**config.mk**
```make
export PLATFORM = asap7
export DESIGN_NAME = wb_config_loader
export DESIGN_NICKNAME = d
export VERILOG_FILES = /design/src/rtl/fabric_cfg_pkg.sv /design/src/rtl/wb_timeout_ctr.sv /design/src/rtl/wb_config_loader.sv
export SDC_FILE = /design/constraint.sdc
export NUM_CORES = 1
export LEC_CHECK = 0
export BUFFER_PORTS_ARGS = -buffer_cell BUFx2_ASAP7_75t_R
export CAP_MARGIN = 30
export CORE_MARGIN = 0.5
export CORE_UTILIZATION = 50
export CORNER = BC
export DETAILED_ROUTE_END_ITERATION = 6
export MAX_ROUTING_LAYER = M5
export PLACE_DENSITY = 0.77
export SYNTH_ARGS = -nofsm -noshare
export SYNTH_HDL_FRONTEND = slang
export SYNTH_SLANG_ARGS = --single-unit
```
**constraint.sdc**
```tcl
# times in ps, capacitances in fF
create_clock -name wb_clk_i -period 385 [get_ports wb_clk_i]
set_input_delay 19.25 -clock wb_clk_i [delete_from_list [all_inputs] [get_ports wb_clk_i]]
set_output_delay 19.25 -clock wb_clk_i [all_outputs]
set_load 1 [all_outputs]
```
**src/rtl/fabric_cfg_pkg.sv**
```systemverilog
// Shared fabric configuration constants and the bitstream loader state encoding.
// Also used by the configuration responders so the address map stays in one place.
package fabric_cfg_pkg;

    localparam int unsigned REGION_SHIFT    = 24;
    localparam logic [31:0] CFG_DATA_OFFSET = 32'h0000_0000;
    localparam logic [31:0] CFG_CTRL_OFFSET = 32'h0000_0004;
    localparam logic [31:0] CFG_COMMIT_WORD = 32'h0000_0001;

    typedef enum logic [2:0] {
        ST_IDLE   = 3'd0,
        ST_FETCH  = 3'd1,
        ST_WRITE  = 3'd2,
        ST_COMMIT = 3'd3,
        ST_DONE   = 3'd4,
        ST_ERR    = 3'd5
    } loader_state_e;

    // Address of a register inside a region; wraps modulo 2^32.
    function automatic logic [31:0] region_addr(input logic [31:0] base,
                                                input logic [7:0]  region,
                                                input logic [31:0] offset);
        return base + ({24'h00_0000, region} << REGION_SHIFT) + offset;
    endfunction

endpackage

```
**src/rtl/wb_timeout_ctr.sv**
```systemverilog
// Bus-cycle watchdog: counts cycles while tick is high, cleared by load.
// expired flags the TIMEOUT-th consecutive ticking cycle.
module wb_timeout_ctr #(
    parameter int unsigned TIMEOUT = 255
) (
    input  logic clk,
    input  logic rst_n,
    input  logic load,
    input  logic tick,
    output logic expired
);

    localparam int unsigned   CW   = (TIMEOUT > 1) ? $clog2(TIMEOUT) : 1;
    localparam logic [CW-1:0] LAST = CW'(TIMEOUT - 1);

    logic [CW-1:0] cnt_r;

    // Cycle counter, saturating at the last counted cycle.
    always_ff @(posedge clk or negedge rst_n) begin
        if (!rst_n) begin
            cnt_r <= '0;
        end else if (load) begin
            cnt_r <= '0;
        end else if (tick && (cnt_r != LAST)) begin
            cnt_r <= cnt_r + CW'(1);
        end else begin
            cnt_r <= cnt_r;
        end
    end

    assign expired = tick && (cnt_r == LAST);

endmodule

```
**src/rtl/wb_config_loader.sv**
```systemverilog
// Wishbone write-only initiator streaming bitstream words into one config region,
// followed by a commit write to the region control register.
module wb_config_loader
    import fabric_cfg_pkg::*;
#(
    parameter logic [31:0] BASE_ADDR   = 32'h3000_0000,
    parameter int unsigned NUM_REGIONS = 2,
    parameter logic [31:0] DATA_OFFSET = CFG_DATA_OFFSET,
    parameter logic [31:0] CTRL_OFFSET = CFG_CTRL_OFFSET,
    parameter int unsigned CNT_W       = 16,
    parameter int unsigned TIMEOUT     = 255
) (
    input  logic             wb_clk_i,
    input  logic             wb_rst_ni,
    input  logic             start_i,
    input  logic [7:0]       region_i,
    input  logic [CNT_W-1:0] count_i,
    input  logic [31:0]      s_data_i,
    input  logic             s_valid_i,
    output logic             s_ready_o,
    output logic             wbm_cyc_o,
    output logic             wbm_stb_o,
    output logic             wbm_we_o,
    output logic [3:0]       wbm_sel_o,
    output logic [31:0]      wbm_adr_o,
    output logic [31:0]      wbm_dat_o,
    input  logic             wbm_ack_i,
    output logic             busy_o,
    output logic             done_o,
    output logic             err_o,
    output logic [CNT_W-1:0] words_o
);

    loader_state_e    state_r, next_state_s;
    logic [7:0]       region_r;
    logic [CNT_W-1:0] remaining_r, words_r;
    logic [31:0]      adr_r, dat_r;
    logic             cyc_r, ready_r, busy_r, done_r, err_r;
    logic             start_ok_s, bad_region_s, hs_s, ack_s, expired_s;

    assign start_ok_s   = (state_r == ST_IDLE) && start_i;
    assign bad_region_s = ({24'h00_0000, region_i} >= NUM_REGIONS);
    assign hs_s         = ready_r && s_valid_i;
    assign ack_s        = cyc_r && wbm_ack_i &&
                          ((state_r == ST_WRITE) || (state_r == ST_COMMIT));

    // The watchdog only runs while a bus cycle is actually on the wire.
    wb_timeout_ctr #(.TIMEOUT(TIMEOUT)) u_timeout (
        .clk     (wb_clk_i),
        .rst_n   (wb_rst_ni),
        .load    (!cyc_r),
        .tick    (cyc_r),
        .expired (expired_s)
    );

    // FSM state register.
    always_ff @(posedge wb_clk_i or negedge wb_rst_ni) begin
        if (!wb_rst_ni) begin
            state_r <= ST_IDLE;
        end else begin
            state_r <= next_state_s;
        end
    end

    // Next-state decode; ack wins over a same-cycle timeout.
    always_comb begin
        next_state_s = state_r;
        case (state_r)
            ST_IDLE: begin
                if (!start_i) begin
                    next_state_s = ST_IDLE;
                end else if (bad_region_s) begin
                    next_state_s = ST_ERR;
                end else if (count_i == '0) begin
                    next_state_s = ST_COMMIT;
                end else begin
                    next_state_s = ST_FETCH;
                end
            end
            ST_FETCH: begin
                if (hs_s) begin
                    next_state_s = ST_WRITE;
                end else begin
                    next_state_s = ST_FETCH;
                end
            end
            ST_WRITE: begin
                if (ack_s) begin
                    if (remaining_r == CNT_W'(1)) begin
                        next_state_s = ST_COMMIT;
                    end else begin
                        next_state_s = ST_FETCH;
                    end
                end else if (expired_s) begin
                    next_state_s = ST_ERR;
                end else begin
                    next_state_s = ST_WRITE;
                end
            end
            ST_COMMIT: begin
                if (ack_s) begin
                    next_state_s = ST_DONE;
                end else if (expired_s) begin
                    next_state_s = ST_ERR;
                end else begin
                    next_state_s = ST_COMMIT;
                end
            end
            ST_DONE: next_state_s = ST_IDLE;
            ST_ERR:  next_state_s = ST_IDLE;
            default: next_state_s = ST_IDLE;
        endcase
    end

    // Registered outputs and datapath, all derived from the upcoming state.
    // The commit cycle starts one cycle after entering COMMIT, leaving an idle bus cycle.
    always_ff @(posedge wb_clk_i or negedge wb_rst_ni) begin
        if (!wb_rst_ni) begin
            region_r    <= 8'h00;
            remaining_r <= '0;
            words_r     <= '0;
            adr_r       <= 32'h0000_0000;
            dat_r       <= 32'h0000_0000;
            cyc_r       <= 1'b0;
            ready_r     <= 1'b0;
            busy_r      <= 1'b0;
            done_r      <= 1'b0;
            err_r       <= 1'b0;
        end else begin
            ready_r <= (next_state_s == ST_FETCH);
            busy_r  <= (next_state_s == ST_FETCH) || (next_state_s == ST_WRITE) ||
                       (next_state_s == ST_COMMIT);
            done_r  <= (next_state_s == ST_DONE);
            cyc_r   <= (next_state_s == ST_WRITE) ||
                       ((next_state_s == ST_COMMIT) && (state_r == ST_COMMIT));

            if (next_state_s == ST_ERR) begin
                err_r <= 1'b1;
            end else if (start_ok_s) begin
                err_r <= 1'b0;
            end else begin
                err_r <= err_r;
            end

            if (start_ok_s) begin
                region_r    <= region_i;
                remaining_r <= count_i;
                words_r     <= '0;
            end else if (ack_s && (state_r == ST_WRITE)) begin
                remaining_r <= remaining_r - CNT_W'(1);
                words_r     <= words_r + CNT_W'(1);
            end else begin
                remaining_r <= remaining_r;
                words_r     <= words_r;
            end

            if (next_state_s == ST_WRITE) begin
                adr_r <= region_addr(BASE_ADDR, region_r, DATA_OFFSET);
                dat_r <= hs_s ? s_data_i : dat_r;
            end else if (next_state_s == ST_COMMIT) begin
                adr_r <= region_addr(BASE_ADDR, region_r, CTRL_OFFSET);
                dat_r <= CFG_COMMIT_WORD;
            end else begin
                adr_r <= 32'h0000_0000;
                dat_r <= 32'h0000_0000;
            end
        end
    end

    assign s_ready_o = ready_r;
    assign wbm_cyc_o = cyc_r;
    assign wbm_stb_o = cyc_r;
    assign wbm_we_o  = cyc_r;
    assign wbm_sel_o = {4{cyc_r}};
    assign wbm_adr_o = adr_r;
    assign wbm_dat_o = dat_r;
    assign busy_o    = busy_r;
    assign done_o    = done_r;
    assign err_o     = err_r;
    assign words_o   = words_r;

endmodule

```
==> results.yml, run 1 <==
floorplanning:
  die_area_um2: 176.0
  fp.dieH_um: 13.27
  fp-row-count: 45
  die_x_um: 13.27
  core_area_um2: 148.3
  initial_core_util: 0.5073
  ios: 152
power:
  netSwitchingFraction: 0.3976
  leakagePower_nw: 44.64
  power_density_nw_per_um2: 15440
  p_sw_uw: 571.1
  irDropWorstVdd_mv: 4.350
  p_seq_frac: 0.373
  combPwrFrac: 0.460
  clkPwrFrac: 0.167
  internal_power_uw: 865.3
layout:
  fin_nets: 845
  final_layout_size_suffix_gt1_frac: 0.3295
  fin_util: 0.6272
  syn_to_final_growth_pct: 23.65
  final_cell_mix: "170 x BUFx2, 97 x DFFASRHQNx1, 97 x TIEHIx1"
  insertedDiodeCount: 0
  fin_area_um2: 93.01
  layout.cells.most_common: "BUFx2"
sta:
  fin_worst_skew_ps: 3.870
  setup-tns-final_ps: 0
  setup_viol: 0
  fin_crit_ps: 293.1
  hold_violations: 0
  slew_viol_final: 0
  max_freq_mhz: 3412
  rsz0062_at_grt: "false"
  finalCritPeriodShare: 0.7612
  maxSlewHeadroom: 0.4952
  tightest_slew_ps: 161.5
place:
  gp_congestion: 0.6861
  placed_area_um2: 88.00
  portBuffers: 128
  dp_hpwl_um: 1041
worst_setup_path:
  start_kind: "flop"
  rr_worst_depth: 6
  r2r-end: "busy_o$_DFF_PN0_"
  arrival_ps: 329
  ff2ff_setup_slack_ps: 92
  worst_setup_path_end_kind: "flop"
  r2r_start: "wbm_cyc_o$_DFF_PN0_"
  cp_max_fo: 22
  path_class: "flop to flop"
  required_ps: 421
cts:
  clk_latency_ps: 50
  clockBufferDepth: 2
  cts-root-buf: "BUFx4"
  cts_max_level: 3
  cts_tree: "done"
  cts.repair.resized: 0
  clkSlewWorstSetupHoldPaths_ps: 21
  cts_setup_buffers: 0
  cts-buffers-inserted: 9
  cts_sinks: 97
min_path:
  holdCritStartpoint: "s_data_i[27]"
  worst_hold_path.num_cells: 4
  hold_class: "input port to flop"
  min_to: "wbm_dat_o[27]$_DFFE_PN0P_"
drt:
  first_iter_violations: 180
  vias: 5660
  drc: 0
  via_per_inst: 6.439
  wl_per_cell_um: 1.625
  dr.pass1.iters: 4
  antenna_left: 0
  routed_wl_um: 1428
yosys:
  syn_avg_cell_area_um2: 0.1398
  ys_seq_elements: 97
  synth_ff_type: "DFFASRHQNx1"
  synth_warnings: 1
  synth_area_um2: 75.22
  synth_area_leaders: "DFFASRHQNx1 49%, AND3x1 10%, AO21x1 5.9%"
  post-synth-top-area-cell: "DFFASRHQNx1"
  seq_area_frac_synth: 0.4889
  syn_inst: 538
  synth.distinct_cells: 39
  async_flop_share: 1.000
  yosysTopAreaCellShare: 0.4889
global_route:
  grt_pass1_vias: 5277
  grt.total_usage: 0.1307
  grt_max_degree: 53
  grt.overflow.total: 0
  grt_pass1_wl_um: 2349
outcome:
  status: "completed"
flow_run:
  drv_cap: 0
-- power by group through the flow --
stage               clock network (mW)  registers, mW  logic (mW)
floorplan                            0          0.517       0.618
global placement                     0          0.541       0.639
detailed placement                   0          0.545       0.649
CTS                              0.244          0.535       0.659
global route                     0.253          0.542       0.692
finish                           0.240          0.535       0.661
-- how the worst max path moves through the flow --
stage,from,end,slack (ps),depth (start not counted)
after floorplan,u_timeout.cnt_r[1]$_DFFE_PN0P_,s_ready_o$_DFF_PN0_,170,7
after global placement,wbm_cyc_o$_DFF_PN0_,busy_o$_DFF_PN0_,103,6
after detailed placement,wbm_cyc_o$_DFF_PN0_,busy_o$_DFF_PN0_,97,6
after CTS,wbm_cyc_o$_DFF_PN0_,busy_o$_DFF_PN0_,93,6
after global routing,wbm_cyc_o$_DFF_PN0_,busy_o$_DFF_PN0_,84,6
final,wbm_cyc_o$_DFF_PN0_,busy_o$_DFF_PN0_,92,6
-- state kept, by name, summed over array words and instances (netlist names) --
name	count
remaining_r	16
err_o	1
state_r	3
wbm_cyc_o	1
busy_o	1
done_o	1
s_ready_o	1
region_r	8
wbm_dat_o	32
u_timeout.cnt_r	8
words_o	16
wbm_adr_o	9
-- Yosys cell counts, types with 3 or more instances --
library cell,n
DFFASRHQNx1,97
AND3x1,88
INVx1,79
AO21x1,51
BUFx2,49
AND2x2,22
NAND2x1,15
OR3x1,15
OR4x1,14
XNOR2x2,13
NOR2x1,11
OAI21x1,8
AND2x4,7
OR2x2,7
AND4x1,6
AND5x1,6
OR5x1,6
AOI21x1,5
BUFx3,5
BUFx6f,5
OA211x2,4
OA21x2,3
XOR2x2,3
-- through the flow --
stage | setup slack (ps) | hold WS [ps] | instances | total power, mW
3_5_place_dp | 96.88 | 34.41 | 821 | 1.194
6_report | 91.93 | 1.454 | 879 | 1.436
5_1_grt | 83.76 | 0.1054 | 879 | 1.487
4_1_cts | 93.44 | 0.4812 | 873 | 1.438
3_3_place_gp | 103.1 | 33.95 | 821 | 1.180
2_1_floorplan | 169.6 | 2.347 | 656 | 1.135
-- routing by layer --
metal / vias to the layer above / wire [um] / part of all wire / track usage
M4: 90 / 166 / 0.12 / 0.03383
M7: - / 0 / 0 / -
M6: 0 / 0 / 0 / -
M5: 0 / 61 / 0.043 / 0.03718
M2: 3010 / 508 / 0.36 / 0.2253
M3: 431 / 691 / 0.48 / 0.1989
M1: 2129 / - / - / -
-- cells by family (layout without fill, tap and decap cells) --
logic type                Yosys count  in the layout  share of synthesized area
and+or+nand+nor                   203            203                     0.2561
AOI/OAI and AO/OA                  79             79                     0.1056
other                               2            120                   0.001163
DFF                                97             97                     0.4889
buffers and inverters             141            274                     0.1142
xor gates and xnor gates           16             16                    0.03412
-- layout make-up --
cell class	count	area (um^2)
well taps	90	2.624
repair buffers	177	13.06
flip-flops and latches	97	36.77
clock inverters	4	0.3791
tie cells	120	5.249
clock buffers	12	1.560
multi-input cells	298	29.77
inverters	81	3.587
fillers	773	55.27
-- what timing repair did --
item,4_1_cts,5_1_grt
setup endpoints to repair,0,0
endpoints found under the hold margin,34,6
hold buffers,36,6
-- critical path: stages, from the launching register on --
cell and delay [ps]:
DFFASRHQNx1 65, INVx3 26, AND5x2 46, AND5x1 34
OR3x1 40, BUFx3 38, OA211x2 27
Note: power is estimated with default switching activity, not from simulation.
==> inputs of run 2 (changes only) <==
==> constraint.sdc (replaced) <==
# times in ps, capacitances in fF
create_clock -name wb_clk_i -period 290 [get_ports wb_clk_i]
set_input_delay 14.5 -clock wb_clk_i [delete_from_list [all_inputs] [get_ports wb_clk_i]]
set_output_delay 14.5 -clock wb_clk_i [all_outputs]
set_load 1 [all_outputs]
==> results.yml, run 2 (synthesis results as in run 1) <==
floorplanning:
  fp.dieH_um: 13.27
  fp-row-count: 45
  die_x_um: 13.27
  core_area_um2: 148.3
  die_area_um2: 176.0
  initial_core_util: 0.5073
  ios: 152
drt:
  via_per_inst: 6.295
  first_iter_violations: 170
  wl_per_cell_um: 1.636
  drc: 0
  dr.pass1.iters: 4
  vias: 5804
  antenna_left: 0
  routed_wl_um: 1508
place:
  place_worst_setup_slack_ps: 34.33
  gp_congestion: 0.6475
  placed_cells: 825
  dp_hpwl_um: 1044
  portBuffers: 128
  placed_area_um2: 88.41
sta:
  fin_ws_ps: 26.13
  maxSlewHeadroom: 0.6734
  slew_viol_final: 0
  tightest_slew_ps: 104.5
  fin_worst_skew_ps: 3.224
  setup_viol: 0
  max_freq_mhz: 3790
  fin_crit_ps: 263.9
  hold_violations: 0
  whs_ps: 1.910
  setup-tns-final_ps: 0
  rsz0062_at_grt: "false"
  finalCritPeriodShare: 0.9099
layout:
  fin_util: 0.6467
  insertedDiodeCount: 0
  layout.cells.most_common: "BUFx2"
  fin_area_um2: 95.89
  syn_to_final_growth_pct: 27.49
  final_layout_size_suffix_gt1_frac: 0.3642
  final_cell_mix: "211 x BUFx2, 97 x DFFASRHQNx1, 97 x TIEHIx1"
  final_cells: 922
  largest_reg_flops: 32
  fin_nets: 888
power:
  irDropWorstVdd_mv: 5.581
  power_density_nw_per_um2: 19690
  total_power_mw: 1.888
  leakagePower_nw: 46.29
global_route:
  grt.overflow.total: 0
  grt_pass1_wl_um: 2479
  grt.total_usage: 0.1390
  grt_pass1_vias: 5500
  grt_max_degree: 41
flow_run:
  drv_cap: 0
outcome:
  status: "completed"
worst_setup_path:
  start_kind: "flop"
  path_class: "flop to flop"
  worst_setup_path_end_kind: "flop"
  required_ps: 325
  cp_max_fo: 37
  crit_slowest_cell: "DFFASRHQNx1"
  cp_num_buf_inv: 2
  crit_family: "simple AND/OR/NAND/NOR gates"
  slowest_delay_ps: 63
  arrival_ps: 299
  worstPathCellList: "INVx3, AND5x2, AND5x1, OR3x1, BUFx3, AND4x2"
cts:
  clockBufferDepth: 2
  cts.repair.resized: 0
  clkSlewWorstSetupHoldPaths_ps: 20
  cts_hold_buf: 72
  cts_setup_buffers: 0
  cts_max_level: 3
  cts-root-buf: "BUFx4"
  cts-buffers-inserted: 9
  cts_tree: "done"
  cts_sinks: 97
  clk_latency_ps: 49
min_path:
  hold_class: "input port to flop"
==> run 2: cell count changes in the layout (fill, tap and decap cells not counted), sizes merged <==
cell | previous run | this run
BUF | 189 | 232
==> run 2: tightest hold or removal path: stages <==
cell    delay, ps
BUFx2          10
BUFx2          13
AND2x2         14
AO21x1         12
==> run 2: path summary, 6_finish.rpt <==
check,slack [ps],endpoint,from,cells past startpoint
min,2,remaining_r[4]$_DFFE_PN0P_,count_i[4],4
min in group asynchronous,3,wbm_dat_o[30]$_DFFE_PN0P_,wb_rst_ni,4
min reg2reg,38,remaining_r[11]$_DFFE_PN0P_,remaining_r[11]$_DFFE_PN0P_,1
max,26,wbm_dat_o[30]$_DFFE_PN0P_,wbm_cyc_o$_DFF_PN0_,6
max reg2reg,26,wbm_dat_o[30]$_DFFE_PN0P_,wbm_cyc_o$_DFF_PN0_,6
max in group asynchronous,242,region_r[7]$_DFFE_PN0P_,wb_rst_ni,4
==> run 2: layout make-up <==
type	instances	area (um^2)
clock inverter	4	0.3353
tie	120	5.249
timing repair buffer	220	16.32
multi-input combinational	298	29.77
inverter	81	3.587
fill	744	52.39
clock buffer	12	1.239
tap	90	2.624
sequential	97	36.77
==> run 2: report_power, final <==
group | total, mW | switching [mW] | internal [mW]
clock network | 0.275 | 0.168 | 0.107
logic | 0.903 | 0.464 | 0.440
registers | 0.710 | 0.128 | 0.582
==> run 2: layer usage <==
metal / routed length [um] / global-route usage / share of wire
M3: 738 / 0.2101 / 0.49
M4: 160 / 0.03315 / 0.11
M7: 0 / - / 0
M5: 72 / 0.04329 / 0.048
M6: 0 / - / 0
M2: 536 / 0.2406 / 0.36
